File: src/rtl/axis_mc_pkg.sv
// Shared register map and status/control bit positions for the multi-channel AXI-stream CPU bridge.
// Register offsets are byte offsets within the 256-byte decode window.
package axis_mc_pkg;

  localparam logic [3:0] REG_DATA     = 4'h0;
  localparam logic [3:0] REG_STATUS   = 4'h4;
  localparam logic [3:0] REG_CTRL     = 4'h8;
  localparam logic [7:0] OFF_IRQ_PEND = 8'h40;

  localparam int ST_EMPTY     = 0;
  localparam int ST_FULL      = 1;
  localparam int ST_STALL     = 2;
  localparam int ST_UNDERFLOW = 3;
  localparam int ST_COUNT_LSB = 16;

  localparam int CTRL_IRQ_EN = 0;
  localparam int CTRL_FLUSH  = 1;

  typedef struct packed {
    logic stall;
    logic underflow;
  } sticky_t;

  function automatic logic [31:0] status_word(input logic empty, input logic full,
                                              input sticky_t st, input logic [7:0] count);
    logic [31:0] w;
    w = '0;
    w[ST_EMPTY]              = empty;
    w[ST_FULL]               = full;
    w[ST_STALL]              = st.stall;
    w[ST_UNDERFLOW]          = st.underflow;
    w[ST_COUNT_LSB +: 8]     = count;
    return w;
  endfunction

endpackage

File: src/rtl/axis_mc_fifo.sv
// Synchronous FIFO with combinational head; push/pop take effect at the clock edge.
// Push is ignored when full and pop when empty; flush clears pointers and count, overriding both.
module axis_mc_fifo #(
  parameter int DATA_W = 8,
  parameter int DEPTH  = 8
) (
  input  logic                    clk,
  input  logic                    rst,
  input  logic                    push,
  input  logic                    pop,
  input  logic                    flush,
  input  logic [DATA_W-1:0]       din,
  output logic [DATA_W-1:0]       dout,
  output logic                    full,
  output logic                    empty,
  output logic [$clog2(DEPTH):0]  count
);

  localparam int AW = $clog2(DEPTH);
  localparam logic [AW:0] FULL_CNT = DEPTH[AW:0];

  logic [DATA_W-1:0] mem [DEPTH];
  logic [AW-1:0]     wptr;
  logic [AW-1:0]     rptr;
  logic              do_push;
  logic              do_pop;

  assign full    = (count == FULL_CNT);
  assign empty   = (count == '0);
  assign do_push = push && !full;
  assign do_pop  = pop && !empty;
  assign dout    = mem[rptr];

  // Power-of-two depth lets the pointers wrap by natural overflow.
  always_ff @(posedge clk) begin
    if (rst || flush) begin
      wptr  <= '0;
      rptr  <= '0;
      count <= '0;
    end else begin
      if (do_push) wptr <= wptr + 1'b1;
      if (do_pop)  rptr <= rptr + 1'b1;
      case ({do_push, do_pop})
        2'b10:   count <= count + 1'b1;
        2'b01:   count <= count - 1'b1;
        default: ;
      endcase
    end
  end

  always_ff @(posedge clk) begin
    if (do_push && !flush && !rst) mem[wptr] <= din;
  end

endmodule

File: src/rtl/axis_mc_if.sv
// CPU-mapped bridge draining CHANNELS AXI-stream slaves into per-channel FIFOs; read data registered 1 cycle.
// tready drops while a channel FIFO is full; interrupt logic only when AXIS_MC_IRQ_EN is defined.
module axis_mc_if
  import axis_mc_pkg::*;
#(
  parameter int          CHANNELS = 2,
  parameter int          DATA_W   = 8,
  parameter int          DEPTH    = 8,
  parameter logic [31:0] BASE     = 32'he4000000
) (
  input  logic                         clk_i,
  input  logic                         rst_i,
  input  logic [31:0]                  addr_i,
  input  logic [31:0]                  data_i,
  input  logic                         data_w_i,
  output logic [31:0]                  data_o,
  output logic                         data_access_o,
  output logic                         irq_o,
  input  logic [CHANNELS-1:0]          s_axis_tvalid_i,
  output logic [CHANNELS-1:0]          s_axis_tready_o,
  input  logic [CHANNELS*DATA_W-1:0]   s_axis_tdata_i
);

  localparam int CW = $clog2(DEPTH) + 1;

  logic [7:0]                 off;
  logic                       hit;
  logic                       rd;
  logic                       wr;
  logic                       rd_dly;
  logic [31:0]                prev_addr;
  logic                       held;
  logic                       first_rd;
  logic [31:0]                rdata;
  logic [CHANNELS-1:0]        full;
  logic [CHANNELS-1:0]        empty;
  logic [CHANNELS-1:0]        irq_en;
  logic [CHANNELS-1:0]        pend;
  sticky_t [CHANNELS-1:0]     sticky_v;
  logic [CHANNELS*DATA_W-1:0] head_flat;
  logic [CHANNELS*CW-1:0]     cnt_flat;
  logic                       unused_bits;

  assign off           = addr_i[7:0];
  assign hit           = (addr_i[31:8] == BASE[31:8]);
  assign data_access_o = hit;
  assign rd            = hit && !data_w_i;
  assign wr            = hit && data_w_i;
  // A read held on the same address across cycles is one access: only its first cycle pops.
  assign held          = rd_dly && (prev_addr == addr_i);
  assign first_rd      = rd && !held;
  assign pend          = ~empty & irq_en;
  assign unused_bits   = ^data_i;

  for (genvar c = 0; c < CHANNELS; c++) begin : g_ch
    logic           sel;
    logic           pop;
    logic           push;
    logic           flush;
    logic           st_wr;
    logic           ctrl_wr;
    logic           en;
    logic [CW-1:0]  cnt;
    sticky_t        sticky;

    assign sel     = hit && (off[7:4] == 4'(c));
    assign pop     = first_rd && sel && (off[3:0] == REG_DATA);
    assign st_wr   = wr && sel && (off[3:0] == REG_STATUS);
    assign ctrl_wr = wr && sel && (off[3:0] == REG_CTRL);
    assign flush   = ctrl_wr && data_i[CTRL_FLUSH];
    assign s_axis_tready_o[c] = !full[c] && !rst_i;
    assign push    = s_axis_tvalid_i[c] && s_axis_tready_o[c];

    axis_mc_fifo #(
      .DATA_W (DATA_W),
      .DEPTH  (DEPTH)
    ) u_fifo (
      .clk   (clk_i),
      .rst   (rst_i),
      .push  (push),
      .pop   (pop),
      .flush (flush),
      .din   (s_axis_tdata_i[c*DATA_W +: DATA_W]),
      .dout  (head_flat[c*DATA_W +: DATA_W]),
      .full  (full[c]),
      .empty (empty[c]),
      .count (cnt)
    );

    assign cnt_flat[c*CW +: CW] = cnt;
    assign sticky_v[c]          = sticky;
    assign irq_en[c]            = en;

    // A live stall/underflow condition wins over a same-cycle clear.
    always_ff @(posedge clk_i) begin
      if (rst_i) begin
        sticky <= '0;
      end else begin
        if (st_wr)                         sticky           <= '0;
        if (s_axis_tvalid_i[c] && full[c]) sticky.stall     <= 1'b1;
        if (pop && empty[c])               sticky.underflow <= 1'b1;
      end
    end

`ifdef AXIS_MC_IRQ_EN
    always_ff @(posedge clk_i) begin
      if (rst_i)        en <= 1'b0;
      else if (ctrl_wr) en <= data_i[CTRL_IRQ_EN];
    end
`else
    assign en = 1'b0;
`endif
  end

  always_comb begin
    rdata = '0;
    for (int c = 0; c < CHANNELS; c++) begin
      if (off[7:4] == 4'(c)) begin
        case (off[3:0])
          REG_DATA:   if (!empty[c]) rdata = 32'(head_flat[c*DATA_W +: DATA_W]);
          REG_STATUS: rdata = status_word(empty[c], full[c], sticky_v[c],
                                          8'(cnt_flat[c*CW +: CW]));
          REG_CTRL:   rdata[CTRL_IRQ_EN] = irq_en[c];
          default:    ;
        endcase
      end
    end
    if (off == OFF_IRQ_PEND) rdata = 32'(pend);
  end

  // Repeated cycles of a held DATA read keep the value popped on the first cycle.
  always_ff @(posedge clk_i) begin
    if (rst_i) begin
      data_o    <= '0;
      rd_dly    <= 1'b0;
      prev_addr <= '0;
    end else begin
      rd_dly    <= rd;
      prev_addr <= addr_i;
      if (rd && !(held && off[3:0] == REG_DATA)) data_o <= rdata;
    end
  end

`ifdef AXIS_MC_IRQ_EN
  always_ff @(posedge clk_i) begin
    if (rst_i) irq_o <= 1'b0;
    else       irq_o <= |pend;
  end
`else
  assign irq_o = 1'b0;
`endif

endmodule

File: config.mk
export PLATFORM = asap7
export DESIGN_NAME = axis_mc_if
export DESIGN_NICKNAME = d
export VERILOG_FILES = /design/src/rtl/axis_mc_pkg.sv /design/src/rtl/axis_mc_fifo.sv /design/src/rtl/axis_mc_if.sv
export SDC_FILE = /design/constraint.sdc
export NUM_CORES = 1
export LEC_CHECK = 0
export ABC_CLOCK_PERIOD_IN_PS = 440
export BUFFER_PORTS_ARGS = -buffer_cell BUFx2_ASAP7_75t_R
export CAP_MARGIN = 20
export CELL_PAD_IN_SITES_DETAIL_PLACEMENT = 1
export CELL_PAD_IN_SITES_GLOBAL_PLACEMENT = 2
export CORE_MARGIN = 0.5
export CORE_UTILIZATION = 39
export CORNER = BC
export DETAILED_ROUTE_END_ITERATION = 16
export GPL_TIMING_DRIVEN = 0
export PLACE_DENSITY_LB_ADDON = 0.25
export SLEW_MARGIN = 20
export SYNTH_ARGS = -nofsm -noshare
export SYNTH_HDL_FRONTEND = slang
export SYNTH_HIERARCHICAL = 1
export SYNTH_MINIMUM_KEEP_SIZE = 0
export SYNTH_SLANG_ARGS = --single-unit
File: constraint.sdc
# times in ps, capacitances in fF
create_clock -name clk_i -period 440 [get_ports clk_i]
set_clock_uncertainty 5 [all_clocks]
set_input_delay 0 -clock clk_i [delete_from_list [all_inputs] [get_ports clk_i]]
set_output_delay 0 -clock clk_i [all_outputs]
set_load 0.5 [all_outputs]
==> results by group, run 1 <==
Outcome
  • Outcome: finished clean

Final layout
  • Fin area: 189 um2
  • Share of post-route cells with drive strength above 1: 50.5%
  • Most common cell after layout, fill and taps aside: BUFx2
  • Layout Nets: 1,650
  • Area growth from synthesis to layout: 26.2%
  • Antenna Cells: 0
  • Commonest non-fill, non-tap cells in the layout: BUFx2 (436), DFFHQNx1 (203), NAND2x1 (122)

Power
  • Gate power share: 19.0%
  • Switching Power: 451 uW
  • Switching Fraction: 24.4%
  • Sequential power share: 45.2%
  • Pwr Density: 9760 mW/mm2
  • Peak supply drop: 2.23 mV
  • Clock network power share: 35.8%
  • Cell internal pwr: 1390 uW
  • Leakage Power: 0.132 uW

Detailed routing
  • DRC errors left: 0
  • Initial DRC Count: 192
  • Post-DRT Antenna Nets: 0
  • Routed wire length per instance: 2.37 um
  • Drt total wl: 4090 um
  • Via count: 12,000
  • First-pass DRT Iterations: 4
  • Vias per inst: 6.94

Synth
  • Async set-reset flop share out of synthesis: 0%
  • Post-synth cell types: 44
  • Synth Instances: 1,144
  • #FFs+latches synth: 203
  • Synth Area per Inst: 0.131 um2
  • Sequential share of the synthesized area: 39.5%
  • Synth Warn #: 34
  • Syn Std Cell Area: 150 um2
  • Top FF cell, synth: DFFHQNx1

Clocking
  • Clk pin slew, worst setup/hold paths: 12 ps
  • Root buf cell: BUFx4
  • Post-CTS sizing: 0
  • CTS tree: built
  • CTS Buffer Depth: 3
  • Num CTS Buffers: 26
  • Clk sinks: 203
  • Worst-skew pair later-pin latency: 74 ps
  • Htree depth: 1

STA
  • Fmax: 2570 MHz
  • RSZ-0062 raised after global routing: false
  • Period utilization: 88.6%
  • Slew @ Worst Pin: 67.0 ps
  • Slew Viols, Final: 0
  • Final min period: 390 ps
  • Final number of hold-violating endpoints: 0
  • Fin worst setup slack: 50.2 ps
  • Final setup viols: 0
  • Rel. slew slack: 79.1%
  • Final TNS setup: 0 ps

Min path
  • Hold depth: 6
  • Worst hold endpoint: g_ch[1].u_fifo/count[3]
  • Hold Crit Class: in -> reg
  • Hold path start: data_i[1]

Critical path
  • RR Endpoint: g_ch[1].u_fifo/count[2]
  • CP arrival: 450 ps
  • Worst endpoint required time: 501 ps
  • Setup crit start kind: flop
  • WS Path Type: reg -> reg
  • CP Capture Type: flop
  • Crit Reg-Reg Startpoint: prev_addr[22]
  • Worst-path fanout max: 4
  • Reg-to-reg slack, setup: 50 ps
  • Worst reg-to-reg path cell count: 14

Die
  • IO Pins: 121
  • Die area: 424 um2
  • Die Wd: 20.6 um
  • Rows: 72
  • Core Region: 380 um2
  • Die H: 20.6 um
  • Initial Util: 39.4%

Placement
  • GP Congestion: 0.585
  • Port bufs: 63
  • Dpl ws: 54.2 ps
  • DPL Wire Length: 2430 um
  • Placed Area: 160 um2

Global route
  • GRT Total Usage: 11.1%
  • Vias in the first global route: 11,300
  • First-pass GRT wire length: 6000 um
  • Grt ovf: 0
  • Pin count of the biggest net entering global routing: 13

Run
  • MaxCap Viol Count: 0
-- routing by layer --
layer | up-vias | GRT usage (%) | routed length, um
M3 | 551 | 23.9 | 2110
M6 | 0 | 0 | 0
M2 | 6629 | 25.3 | 1620
M1 | 4684 | - | -
M5 | 0 | 2.21 | 116
M4 | 130 | 1.90 | 246
M7 | - | 0 | 0
-- cell families after synthesis --
kind of cell    Yosys count  share of synthesized area [%]
fa+ha+maj                 2                          0.272
simple gates            412                           26.0
other cells               1                         0.0292
flops                   203                           39.5
buf+inv                 191                           9.49
compound gates          312                           22.2
xor+xnor                 23                           2.46
-- critical path, stage by stage (launching register included) --
cell and delay (ps):
DFFHQNx1 44, AO22x2 23, OR5x1 33, OR5x1 38
OR3x1 25, OR5x1 39, AND4x1 25, INVx1 14
NOR2x1 17, AND2x2 21, FAx1 20, OR2x2 20
OA33x2 20, XNOR2x2 20, AND2x2 14
-- synthesized netlist by cell type, types with 2 or more instances --
cell type / count / area (um2)
AO21x1: 86 / 7.52
BUFx2: 57 / 4.16
FAx1: 2 / 0.408
AND4x2: 2 / 0.233
AO21x2: 13 / 1.33
AND4x1: 7 / 0.714
AO22x1: 9 / 1.18
AND2x2: 62 / 5.42
AO221x1: 2 / 0.292
OAI22x1: 6 / 0.875
OA33x2: 2 / 0.292
OR4x1: 19 / 1.94
AOI21x1: 11 / 1.28
BUFx6f: 20 / 2.92
OAI21x1: 19 / 2.22
NOR2x1: 94 / 8.22
AOI22x1: 8 / 1.17
OR3x1: 28 / 2.45
OR5x1: 23 / 2.68
AO32x1: 4 / 0.467
BUFx12f: 9 / 2.36
NAND2x1: 122 / 10.7
XOR2x2: 4 / 0.642
AO222x2: 2 / 0.350
NOR3x1: 3 / 0.481
AND3x2: 2 / 0.204
INVx1: 100 / 4.37
XNOR2x2: 19 / 3.05
OA21x2: 90 / 9.19
OR2x2: 26 / 2.27
OA211x2: 57 / 6.65
BUFx3: 4 / 0.350
DFFHQNx1: 203 / 59.2
AND3x1: 14 / 1.22
AND5x2: 6 / 1.75
-- sequential cells by signal (all words and copies together) (netlist names), named ones only --
register           count
rd_dly                 1
prev_addr             32
g_ch.u_fifo/wptr       6
g_ch.u_fifo/rptr       6
data_o                12
g_ch.u_fifo/mem      128
g_ch.sticky            4
g_ch.u_fifo/count      8
-- power groups by stage --
stage	clock, uW	combinational, uW	sequential, uW
after detailed placement	0	275	855
after CTS	669	340	834
after global placement	0	273	855
after floorplan	0	227	851
final	661	350	834
after global routing	692	365	837
-- repair_timing --
action                    in CTS  in global routing
hold endpoints to repair     203                  8
setup buffers                  0                  0
hold buffers                 285                 23
-- worst max path at each step --
stage                  start                 endpoint  slack [ps]  cells after the start
2_1_floorplan   prev_addr[7]  g_ch[0].u_fifo/count[2]          81                     14
3_3_place_gp   prev_addr[22]  g_ch[1].u_fifo/count[2]          55                     14
3_5_place_dp   prev_addr[22]  g_ch[1].u_fifo/count[2]          54                     14
4_1_cts        prev_addr[22]  g_ch[1].u_fifo/count[2]          57                     14
5_1_grt        prev_addr[22]  g_ch[1].u_fifo/count[2]          43                     14
6_report       prev_addr[22]  g_ch[1].u_fifo/count[2]          50                     14
-- through the flow --
step / power (uW) / cells / util (%) / hold WS, ps
final: 1840 / 1727 / 49.7 / 5.86
after detailed placement: 1130 / 1371 / 42.0 / 13.0
after global placement: 1130 / 1371 / 42.0 / 12.7
after global routing: 1890 / 1727 / 49.7 / 0.884
after CTS: 1840 / 1704 / 49.3 / -28.3
after floorplan: 1080 / 1164 / - / -2.05
-- area by class of cell --
class                           instances  area, um2
Sequential cell                       203       59.2
Multi-Input combinational cell        749       76.4
Tie cell                               21      0.919
Clock buffer                           48       7.07
Fill cell                            2653        191
Tap cell                              144       4.20
Buffer                                 90       9.78
Inverter                              101       4.43
Timing Repair Buffer                  371       27.0
Note: power is estimated with default switching activity, not from simulation.
==> run 2: changes to the inputs <==
--- a/config.mk
+++ b/config.mk
@@ -5,6 +5,7 @@
 export SDC_FILE = /design/constraint.sdc
 export NUM_CORES = 1
 export LEC_CHECK = 0
+export ABC_AREA = 1
 export ABC_CLOCK_PERIOD_IN_PS = 440
 export BUFFER_PORTS_ARGS = -buffer_cell BUFx2_ASAP7_75t_R
 export CAP_MARGIN = 20
==> results by group, run 2 <==
Clocking
  • CTS tree: built
  • Root buf cell: BUFx4
  • Htree depth: 1 (unchanged)
  • Worst-skew pair later-pin latency: 75 ps (about the same)
  • CTS Buffer Depth: 3 (unchanged)
  • Post-CTS Repair Setup Buffers: 0 (unchanged)
  • Clk pin slew, worst setup/hold paths: 13 ps (about the same)
  • Num CTS Buffers: 26 (unchanged)
  • Clk sinks: 203 (unchanged)

Placement
  • DPL Wire Length: 3250 um (+33%)
  • Placed Area: 181 um2 (+13%)
  • Port bufs: 66 (+4.8%)
  • GP Congestion: 0.576 (-1.4%)
  • Dpl ws: 106 ps (+52.1 ps)

Critical path
  • RR Endpoint: g_ch[0].u_fifo/count[1]
  • Worst endpoint required time: 500 ps (about the same)
  • Crit-path max cell delay: 49 ps (+5 ps)
  • Reg-to-reg slack, setup: 107 ps (+57 ps)
  • Cell family with most CP delay: simple AND/OR/NAND/NOR gates
  • Cell repeated most along the worst path: NOR2x1
  • Worst-path fanout max: 10 (+6)
  • CP arrival: 393 ps (-57 ps)
  • WS Path Type: reg -> reg
  • Worst reg-to-reg path cell count: 14 (unchanged)
  • Critical Path Start: prev_addr[9]
  • Crit Reg-Reg Startpoint: prev_addr[9]
  • CP Capture Type: flop
  • Setup crit start kind: flop
  • Slowest stage cell, crit path: DFFHQNx1
  • Worst path buffer plus inverter count: 1 (unchanged)
  • Cells along the critical path: NOR2x1 > NOR2x1 > NAND2x1 > NOR2x1 > NAND2x1 > NOR3x1 > AOI21x1 > BUFx6f > AND2x2 > OAI21x1 > NOR2x1 > FAx1 > AOI21x1 > OA21x2

Synth
  • Synth Warn #: 34 (unchanged)
  • Top cells by instance count after synthesis: AO21x1 (295), NAND2x1 (227), DFFHQNx1 (203)
  • Adder-Cell Fraction of Synth Area: 0.239% (-0.033 points)
  • Post-synth cell types: 34 (-23%)
  • Cell with the most instances after synthesis: AO21x1
  • Synth Area per Inst: 0.120 um2 (-8.4%)
  • Share of the synthesized area in the top cell type: 34.7% (-4.8 points)
  • Syn Std Cell Area: 171 um2 (+14%)
  • XOR/XNOR Fraction of Synth Area: 1.60% (-0.86 points)
  • #FFs+latches synth: 203 (unchanged)
  • Compound-Gate Fraction of Synth Area: 21.7% (-0.50 points)
  • Post-synthesis share of cell area spent on and, or, nand and nor gates: 32.7% (+6.7 points)
  • Synth area leaders: DFFHQNx1 (35%), AO21x1 (15%), NAND2x1 (12%), OR4x1 (8.0%), NOR2x1 (5.8%)
  • Dominant cell type by area after synthesis: DFFHQNx1
  • Synth Instances: 1,422 (+24%)
  • Sequential share of the synthesized area: 34.7% (-4.8 points)
  • Largest family of logic cells by synthesized area: simple AND/OR/NAND/NOR gates
  • Async set-reset flop share out of synthesis: 0% (unchanged)
  • Top FF cell, synth: DFFHQNx1

Final layout
  • Top reg by flops: g_ch.u_fifo/mem
  • Layout Utilization: 48.7% (-1.1 points)
  • Top flop regs: g_ch.u_fifo/mem (128), prev_addr (32), data_o (12)
  • Antenna Cells: 0 (unchanged)
  • Share of post-route cells with drive strength above 1: 33.5% (-17 points)
  • Max FFs per register: 128 (unchanged)
  • Commonest non-fill, non-tap cells in the layout: BUFx2 (475), AO21x1 (295), NAND2x1 (227)
  • Fillers: 3,134 (+18%)
  • Layout Nets: 1,939 (+18%)
  • Most common cell after layout, fill and taps aside: BUFx2
  • Fin area: 211 um2 (+12%)
  • Area growth from synthesis to layout: 23.6%

Global route
  • Pin count of the biggest net entering global routing: 13 (unchanged)
  • Vias in the first global route: 13,600 (+21%)
  • Grt ovf: 0 (unchanged)
  • First-pass GRT wire length: 7650 um (+27%)
  • GRT Total Usage: 12.7% (+1.6 points)

Power
  • Pwr Density: 8910 mW/mm2 (-8.7%)
  • Peak supply drop: 3.02 mV (+35%)
  • Leakage Power: 0.137 uW (+4.1%)

STA
  • Slew @ Worst Pin: 72.8 ps (+5.87 ps)
  • Final number of hold-violating endpoints: 0 (unchanged)
  • Fin worst setup slack: 107 ps (+56.5 ps)
  • Final min period: 333 ps (-56.5 ps)
  • Fmax: 3000 MHz (+17%)
  • Slew Viols, Final: 0 (unchanged)
  • Rel. slew slack: 77.2% (-1.8 points)
  • Final TNS setup: 0 ps (unchanged)
  • Final setup viols: 0 (unchanged)
  • RSZ-0062 raised after global routing: false
  • Period utilization: 75.8% (-13 points)
  • Fin Hold WS: 4.25 ps (-1.61 ps)

Detailed routing
  • Post-DRT Antenna Nets: 0 (unchanged)
  • DRC errors left: 0 (unchanged)
  • Routed wire length per instance: 2.51 um (+5.7%)
  • Vias per inst: 7.02 (+1.0%)
  • Drt total wl: 5070 um (+24%)
  • Initial DRC Count: 182 (-5.2%)
  • First-pass DRT Iterations: 4 (unchanged)
  • Via count: 14,200 (+18%)

Min path
  • Hold Crit Class: in -> reg
  • Worst hold endpoint: prev_addr[19]
  • Hold depth: 8 (+2)
  • Hold path start: rst_i

Die
  • Die H: 21.9 um (+6.4%)
  • Core Region: 433 um2 (+14%)
  • Initial Util: 39.4% (-0.075 points)
  • Rows: 77 (+6.9%)
  • Die area: 480 um2 (+13%)
  • IO Pins: 121 (unchanged)
  • Die Wd: 21.9 um (+6.4%)

Run
  • MaxCap Viol Count: 0 (unchanged)

Outcome
  • Outcome: finished clean
-- run 2: layer usage --
layer,vias to the layer above,global-route usage (%),wire [um]
M1,5636,-,-
M2,7877,29.3,2020
M3,578,28.0,2640
M4,115,1.59,295
M5,0,2.00,121
M6,0,0,0
M7,-,0,0
-- run 2: worst min-delay path: stages --
cell,delay [ps]
BUFx2,10
BUFx2,11
BUFx2,11
BUFx2,12
BUFx2,15
BUFx6f,15
NOR2x1,8
BUFx2,12
-- run 2: worst max-delay path by stage --
stage	to	slack, ps	cells after the start
after floorplan	g_ch[0].u_fifo/count[2]	136	15
after global placement	g_ch[0].u_fifo/count[1]	109	14
after detailed placement	g_ch[0].u_fifo/count[1]	106	14
after CTS	g_ch[1].u_fifo/count[2]	108	15
after global routing	g_ch[1].u_fifo/count[2]	97	15
final	g_ch[0].u_fifo/count[1]	107	14
-- run 2: layout make-up --
type                       instances  area (um2)  share of cell area, %
inverter                         115        5.25                   2.49
clock buffer                      47        7.09                   3.36
buffer                           113        10.0                   4.74
sequential                       203        59.2                   28.1
multi-input combinational        990        96.1                   45.6
timing repair buffer             382        27.8                   13.2
tie                               21       0.919                  0.436
tap                              154        4.49                   2.13
-- run 2: repair_timing --
action	in CTS	in global routing
hold buffers	316	0
resized for setup	0	0
hold endpoints to repair	203	0
-- run 2: report_power, final --
group          total, uW  switching, uW  internal [uW]  leakage [uW]
logic                380            190            189         0.102
registers            829           38.5            790        0.0293
clock network        669            272            397       0.00597
-- run 2: logic make-up after synthesis --
family	Yosys count
AOI/OAI and AO/OA	390
adders and majority gates	2
and+or+nand+nor	581
other	1
xor gates and xnor gates	17
buffers and inverters	228
DFF	203
-- run 2: through the flow --
step / instances / total power (uW)
global placement: 1662 / 1160
CTS: 2025 / 1880
detailed placement: 1662 / 1160
finish: 2025 / 1880
global route: 2025 / 1930
floorplan: 1442 / 1110
==> run 3: changes to the inputs <==
--- a/config.mk
+++ b/config.mk
@@ -6,13 +6,13 @@
 export NUM_CORES = 1
 export LEC_CHECK = 0
 export ABC_AREA = 1
-export ABC_CLOCK_PERIOD_IN_PS = 440
+export ABC_CLOCK_PERIOD_IN_PS = 270
 export BUFFER_PORTS_ARGS = -buffer_cell BUFx2_ASAP7_75t_R
 export CAP_MARGIN = 20
 export CELL_PAD_IN_SITES_DETAIL_PLACEMENT = 1
 export CELL_PAD_IN_SITES_GLOBAL_PLACEMENT = 2
 export CORE_MARGIN = 0.5
-export CORE_UTILIZATION = 39
+export CORE_UTILIZATION = 35
 export CORNER = BC
 export DETAILED_ROUTE_END_ITERATION = 16
 export GPL_TIMING_DRIVEN = 0
==> constraint.sdc (replaced) <==
# times in ps, capacitances in fF
create_clock -name clk_i -period 270 [get_ports clk_i]
set_clock_uncertainty 5 [all_clocks]
set_input_delay 0 -clock clk_i [delete_from_list [all_inputs] [get_ports clk_i]]
set_output_delay 0 -clock clk_i [all_outputs]
set_load 0.5 [all_outputs]
==> results by group, run 3 (same netlist as run 2, synthesis figures left out) <==
STA
  • Fin worst setup slack: -12.6 ps (-119 ps)
  • Final number of hold-violating endpoints: 0 (unchanged)
  • Final TNS setup: -64.8 ps (-64.8 ps)
  • Final min period: 283 ps (-50.7 ps)
  • RSZ-0062 raised after global routing: true
  • Slew @ Worst Pin: 63.3 ps (-9.50 ps)
  • Period utilization: 105% (+29 points)
  • Fmax: 3540 MHz (+18%)
  • Final setup viols: 8 (+8)
  • Fin Hold WS: 2.55 ps (-1.70 ps)
  • Slew Viols, Final: 0 (unchanged)
  • Rel. slew slack: 80.2% (+3.0 points)

Final layout
  • Layout Nets: 1,902 (-1.9%)
  • Area growth from synthesis to layout: 23.0%
  • Area of the multi-input gates: 97.2 um2 (+1.2%)
  • Top reg by flops: g_ch.u_fifo/mem
  • Most common cell after layout, fill and taps aside: BUFx2
  • Max FFs per register: 128 (unchanged)
  • Share of post-route cells with drive strength above 1: 33.3% (-0.20 points)
  • Commonest non-fill, non-tap cells in the layout: BUFx2 (386), AO21x1 (295), NAND2x1 (222)
  • Antenna Cells: 0 (unchanged)
  • Register area: 59.3 um2 (+0.22%)
  • Fillers: 3,219 (+2.7%)
  • Top flop regs: g_ch.u_fifo/mem (128), prev_addr (32), data_o (12)
  • Post-Layout Cell Count: 1,984 (-2.0%)

Detailed routing
  • Drt total wl: 4930 um (-2.9%)
  • M2 Wirelength: 2050 um (+1.5%)
  • Routed wire length per instance: 2.48 um (-0.87%)
  • DRC errors left: 0 (unchanged)
  • Via count: 13,900 (-1.9%)
  • Routed wl M3: 2510 um (-5.1%)
  • First-pass DRT Iterations: 4 (unchanged)
  • Post-DRT Antenna Nets: 0 (unchanged)
  • Routed length on M4: 292 um (-1.0%)
  • Initial DRC Count: 275 (+51%)
  • Vias per inst: 7.03 (+0.14%)

Clocking
  • Worst-skew pair later-pin latency: 64 ps (-10 ps)
  • Clk sinks: 203 (unchanged)
  • CTS tree: built
  • Htree depth: 1 (unchanged)
  • CTS Buffer Depth: 3 (unchanged)
  • Clk pin slew, worst setup/hold paths: 13 ps (about the same)
  • Num CTS Buffers: 14 (-46%)
  • Root buf cell: BUFx8

Run
  • MaxCap Viol Count: 0 (unchanged)

Global route
  • Grt ovf: 0 (unchanged)
  • First-pass GRT wire length: 7350 um (-4.0%)
  • Vias in the first global route: 13,200 (-2.9%)
  • Pin count of the biggest net entering global routing: 23 (+10)
  • GRT Total Usage: 10.9% (-1.8 points)

Critical path
  • Cell family with most CP delay: simple AND/OR/NAND/NOR gates
  • Crit Reg-Reg Startpoint: prev_addr[24]
  • RR Endpoint: g_ch[1].u_fifo/count[2]
  • Worst-path fanout max: 5 (-5)
  • WS Path Type: reg -> reg
  • CP Capture Type: flop
  • CP arrival: 328 ps (-64 ps)
  • Slowest stage cell, crit path: DFFHQNx1
  • Crit-path max cell delay: 45 ps (-4 ps)
  • Setup crit start kind: flop
  • Worst endpoint required time: 316 ps (-184 ps)
  • Worst reg-to-reg path cell count: 14 (unchanged)
  • Reg-to-reg slack, setup: -13 ps (-119 ps)
  • Worst path buffer plus inverter count: 0 (-1)
  • Cells along the critical path: NOR2x1 > AOI21x1 > NAND2x1 > NOR2x1 > NAND2x1 > NOR3x1 > AOI21x1 > AND2x4 > OAI21x1 > NOR2x1 > FAx1 > XOR2x2 > AO21x1 > AOI21x1

Power
  • Pwr Density: 13,900 mW/mm2 (+56%)
  • Tot Pwr: 2920 uW (+55%)
  • Peak supply drop: 8.98 mV (+200%)
  • Leakage Power: 0.139 uW (+0.98%)

Min path
  • Worst hold endpoint: prev_addr[2]
  • Hold path start: addr_i[2]
  • Hold depth: 7 (-1)
  • Hold Crit Class: in -> reg

Placement
  • Placed cells: 1,670 (+0.48%)
  • Dpl ws: -63.3 ps (-170 ps)
  • DPL Wire Length: 3310 um (+2.0%)
  • Port bufs: 66 (unchanged)
  • GP Congestion: 0.580 (+0.54%)

Die
  • Initial Util: 35.4% (-4.0 points)
  • Rows: 81 (+5.2%)
  • IO Pins: 121 (unchanged)
  • Die Wd: 23.1 um (+5.3%)
  • Core Region: 482 um2 (+11%)
  • Die H: 23.1 um (+5.3%)
  • Die area: 532 um2 (+11%)

Outcome
  • Failing checks: setup timing
  • Outcome: complete, but fails checks
-- run 3: cell count changes in the layout (fill, tap and decap cells not counted), moves of 10 or more --
cell / change
BUFx2: -89
BUFx8: -21
BUFx3: +60
BUFx16f: +12
BUFx4f: -10
-- run 3: worst max path at each step --
stage,start,end,slack [ps],cells after the start
finish,prev_addr[24],g_ch[1].u_fifo/count[2],-13,14
global route,prev_addr[21],g_ch[1].u_fifo/count[1],-22,13
CTS,prev_addr[7],g_ch[1].u_fifo/count[2],-12,15
detailed placement,prev_addr[9],g_ch[1].u_fifo/count[1],-63,14
global placement,prev_addr[9],g_ch[1].u_fifo/count[2],-61,15
floorplan,prev_addr[9],g_ch[0].u_fifo/count[2],-33,15
-- run 3: layout make-up --
cell class                      instances  area share (%)
Multi-Input combinational cell        990            46.3
Clock buffer                           19            2.32
Tie cell                               21           0.438
Tap cell                              162            2.25
Timing Repair Buffer                  358            12.9
Inverter                              115            2.54
Sequential cell                       203            28.3
Clock inverter                          4           0.167
Buffer                                112            4.76
-- run 3: worst reg2reg max path, stage delays in order, from the launching register on --
cell      delay, ps
DFFHQNx1         45
NOR2x1           20
AOI21x1          14
NAND2x1           9
NOR2x1           10
NAND2x1           9
NOR3x1           12
AOI21x1          19
AND2x4           26
OAI21x1           8
NOR2x1           17
FAx1             21
XOR2x2           28
AO21x1           19
AOI21x1           9
-- run 3: layer usage --
layer | global-route usage (%) | up-vias
M1 | - | 5548
M2 | 26.4 | 7713
M3 | 23.4 | 583
M4 | 1.52 | 92
M5 | 1.29 | 2
M6 | 0 | 0
M7 | 0 | -
-- run 3: metrics by stage --
stage	utilization [%]	instance area, um2
global route	43.5	210
finish	43.5	210
CTS	42.9	207
detailed placement	37.6	181
global placement	37.6	181
floorplan	-	172
-- run 3: power by group --
| group | switching [uW] | internal [uW] |
|---|---|---|
| registers | 61.2 | 1290 |
| clock network | 444 | 507 |
| logic | 310 | 307 |
| total | 815 | 2100 |
-- run 3: timing repair --
action	CTS	global route
pin swaps	26	26
gates resized for setup	24	15
gates cloned	0	0
hold buffers	239	0
hold endpoints to repair	197	0
setup buffers	26	27
setup endpoints to repair	142	144
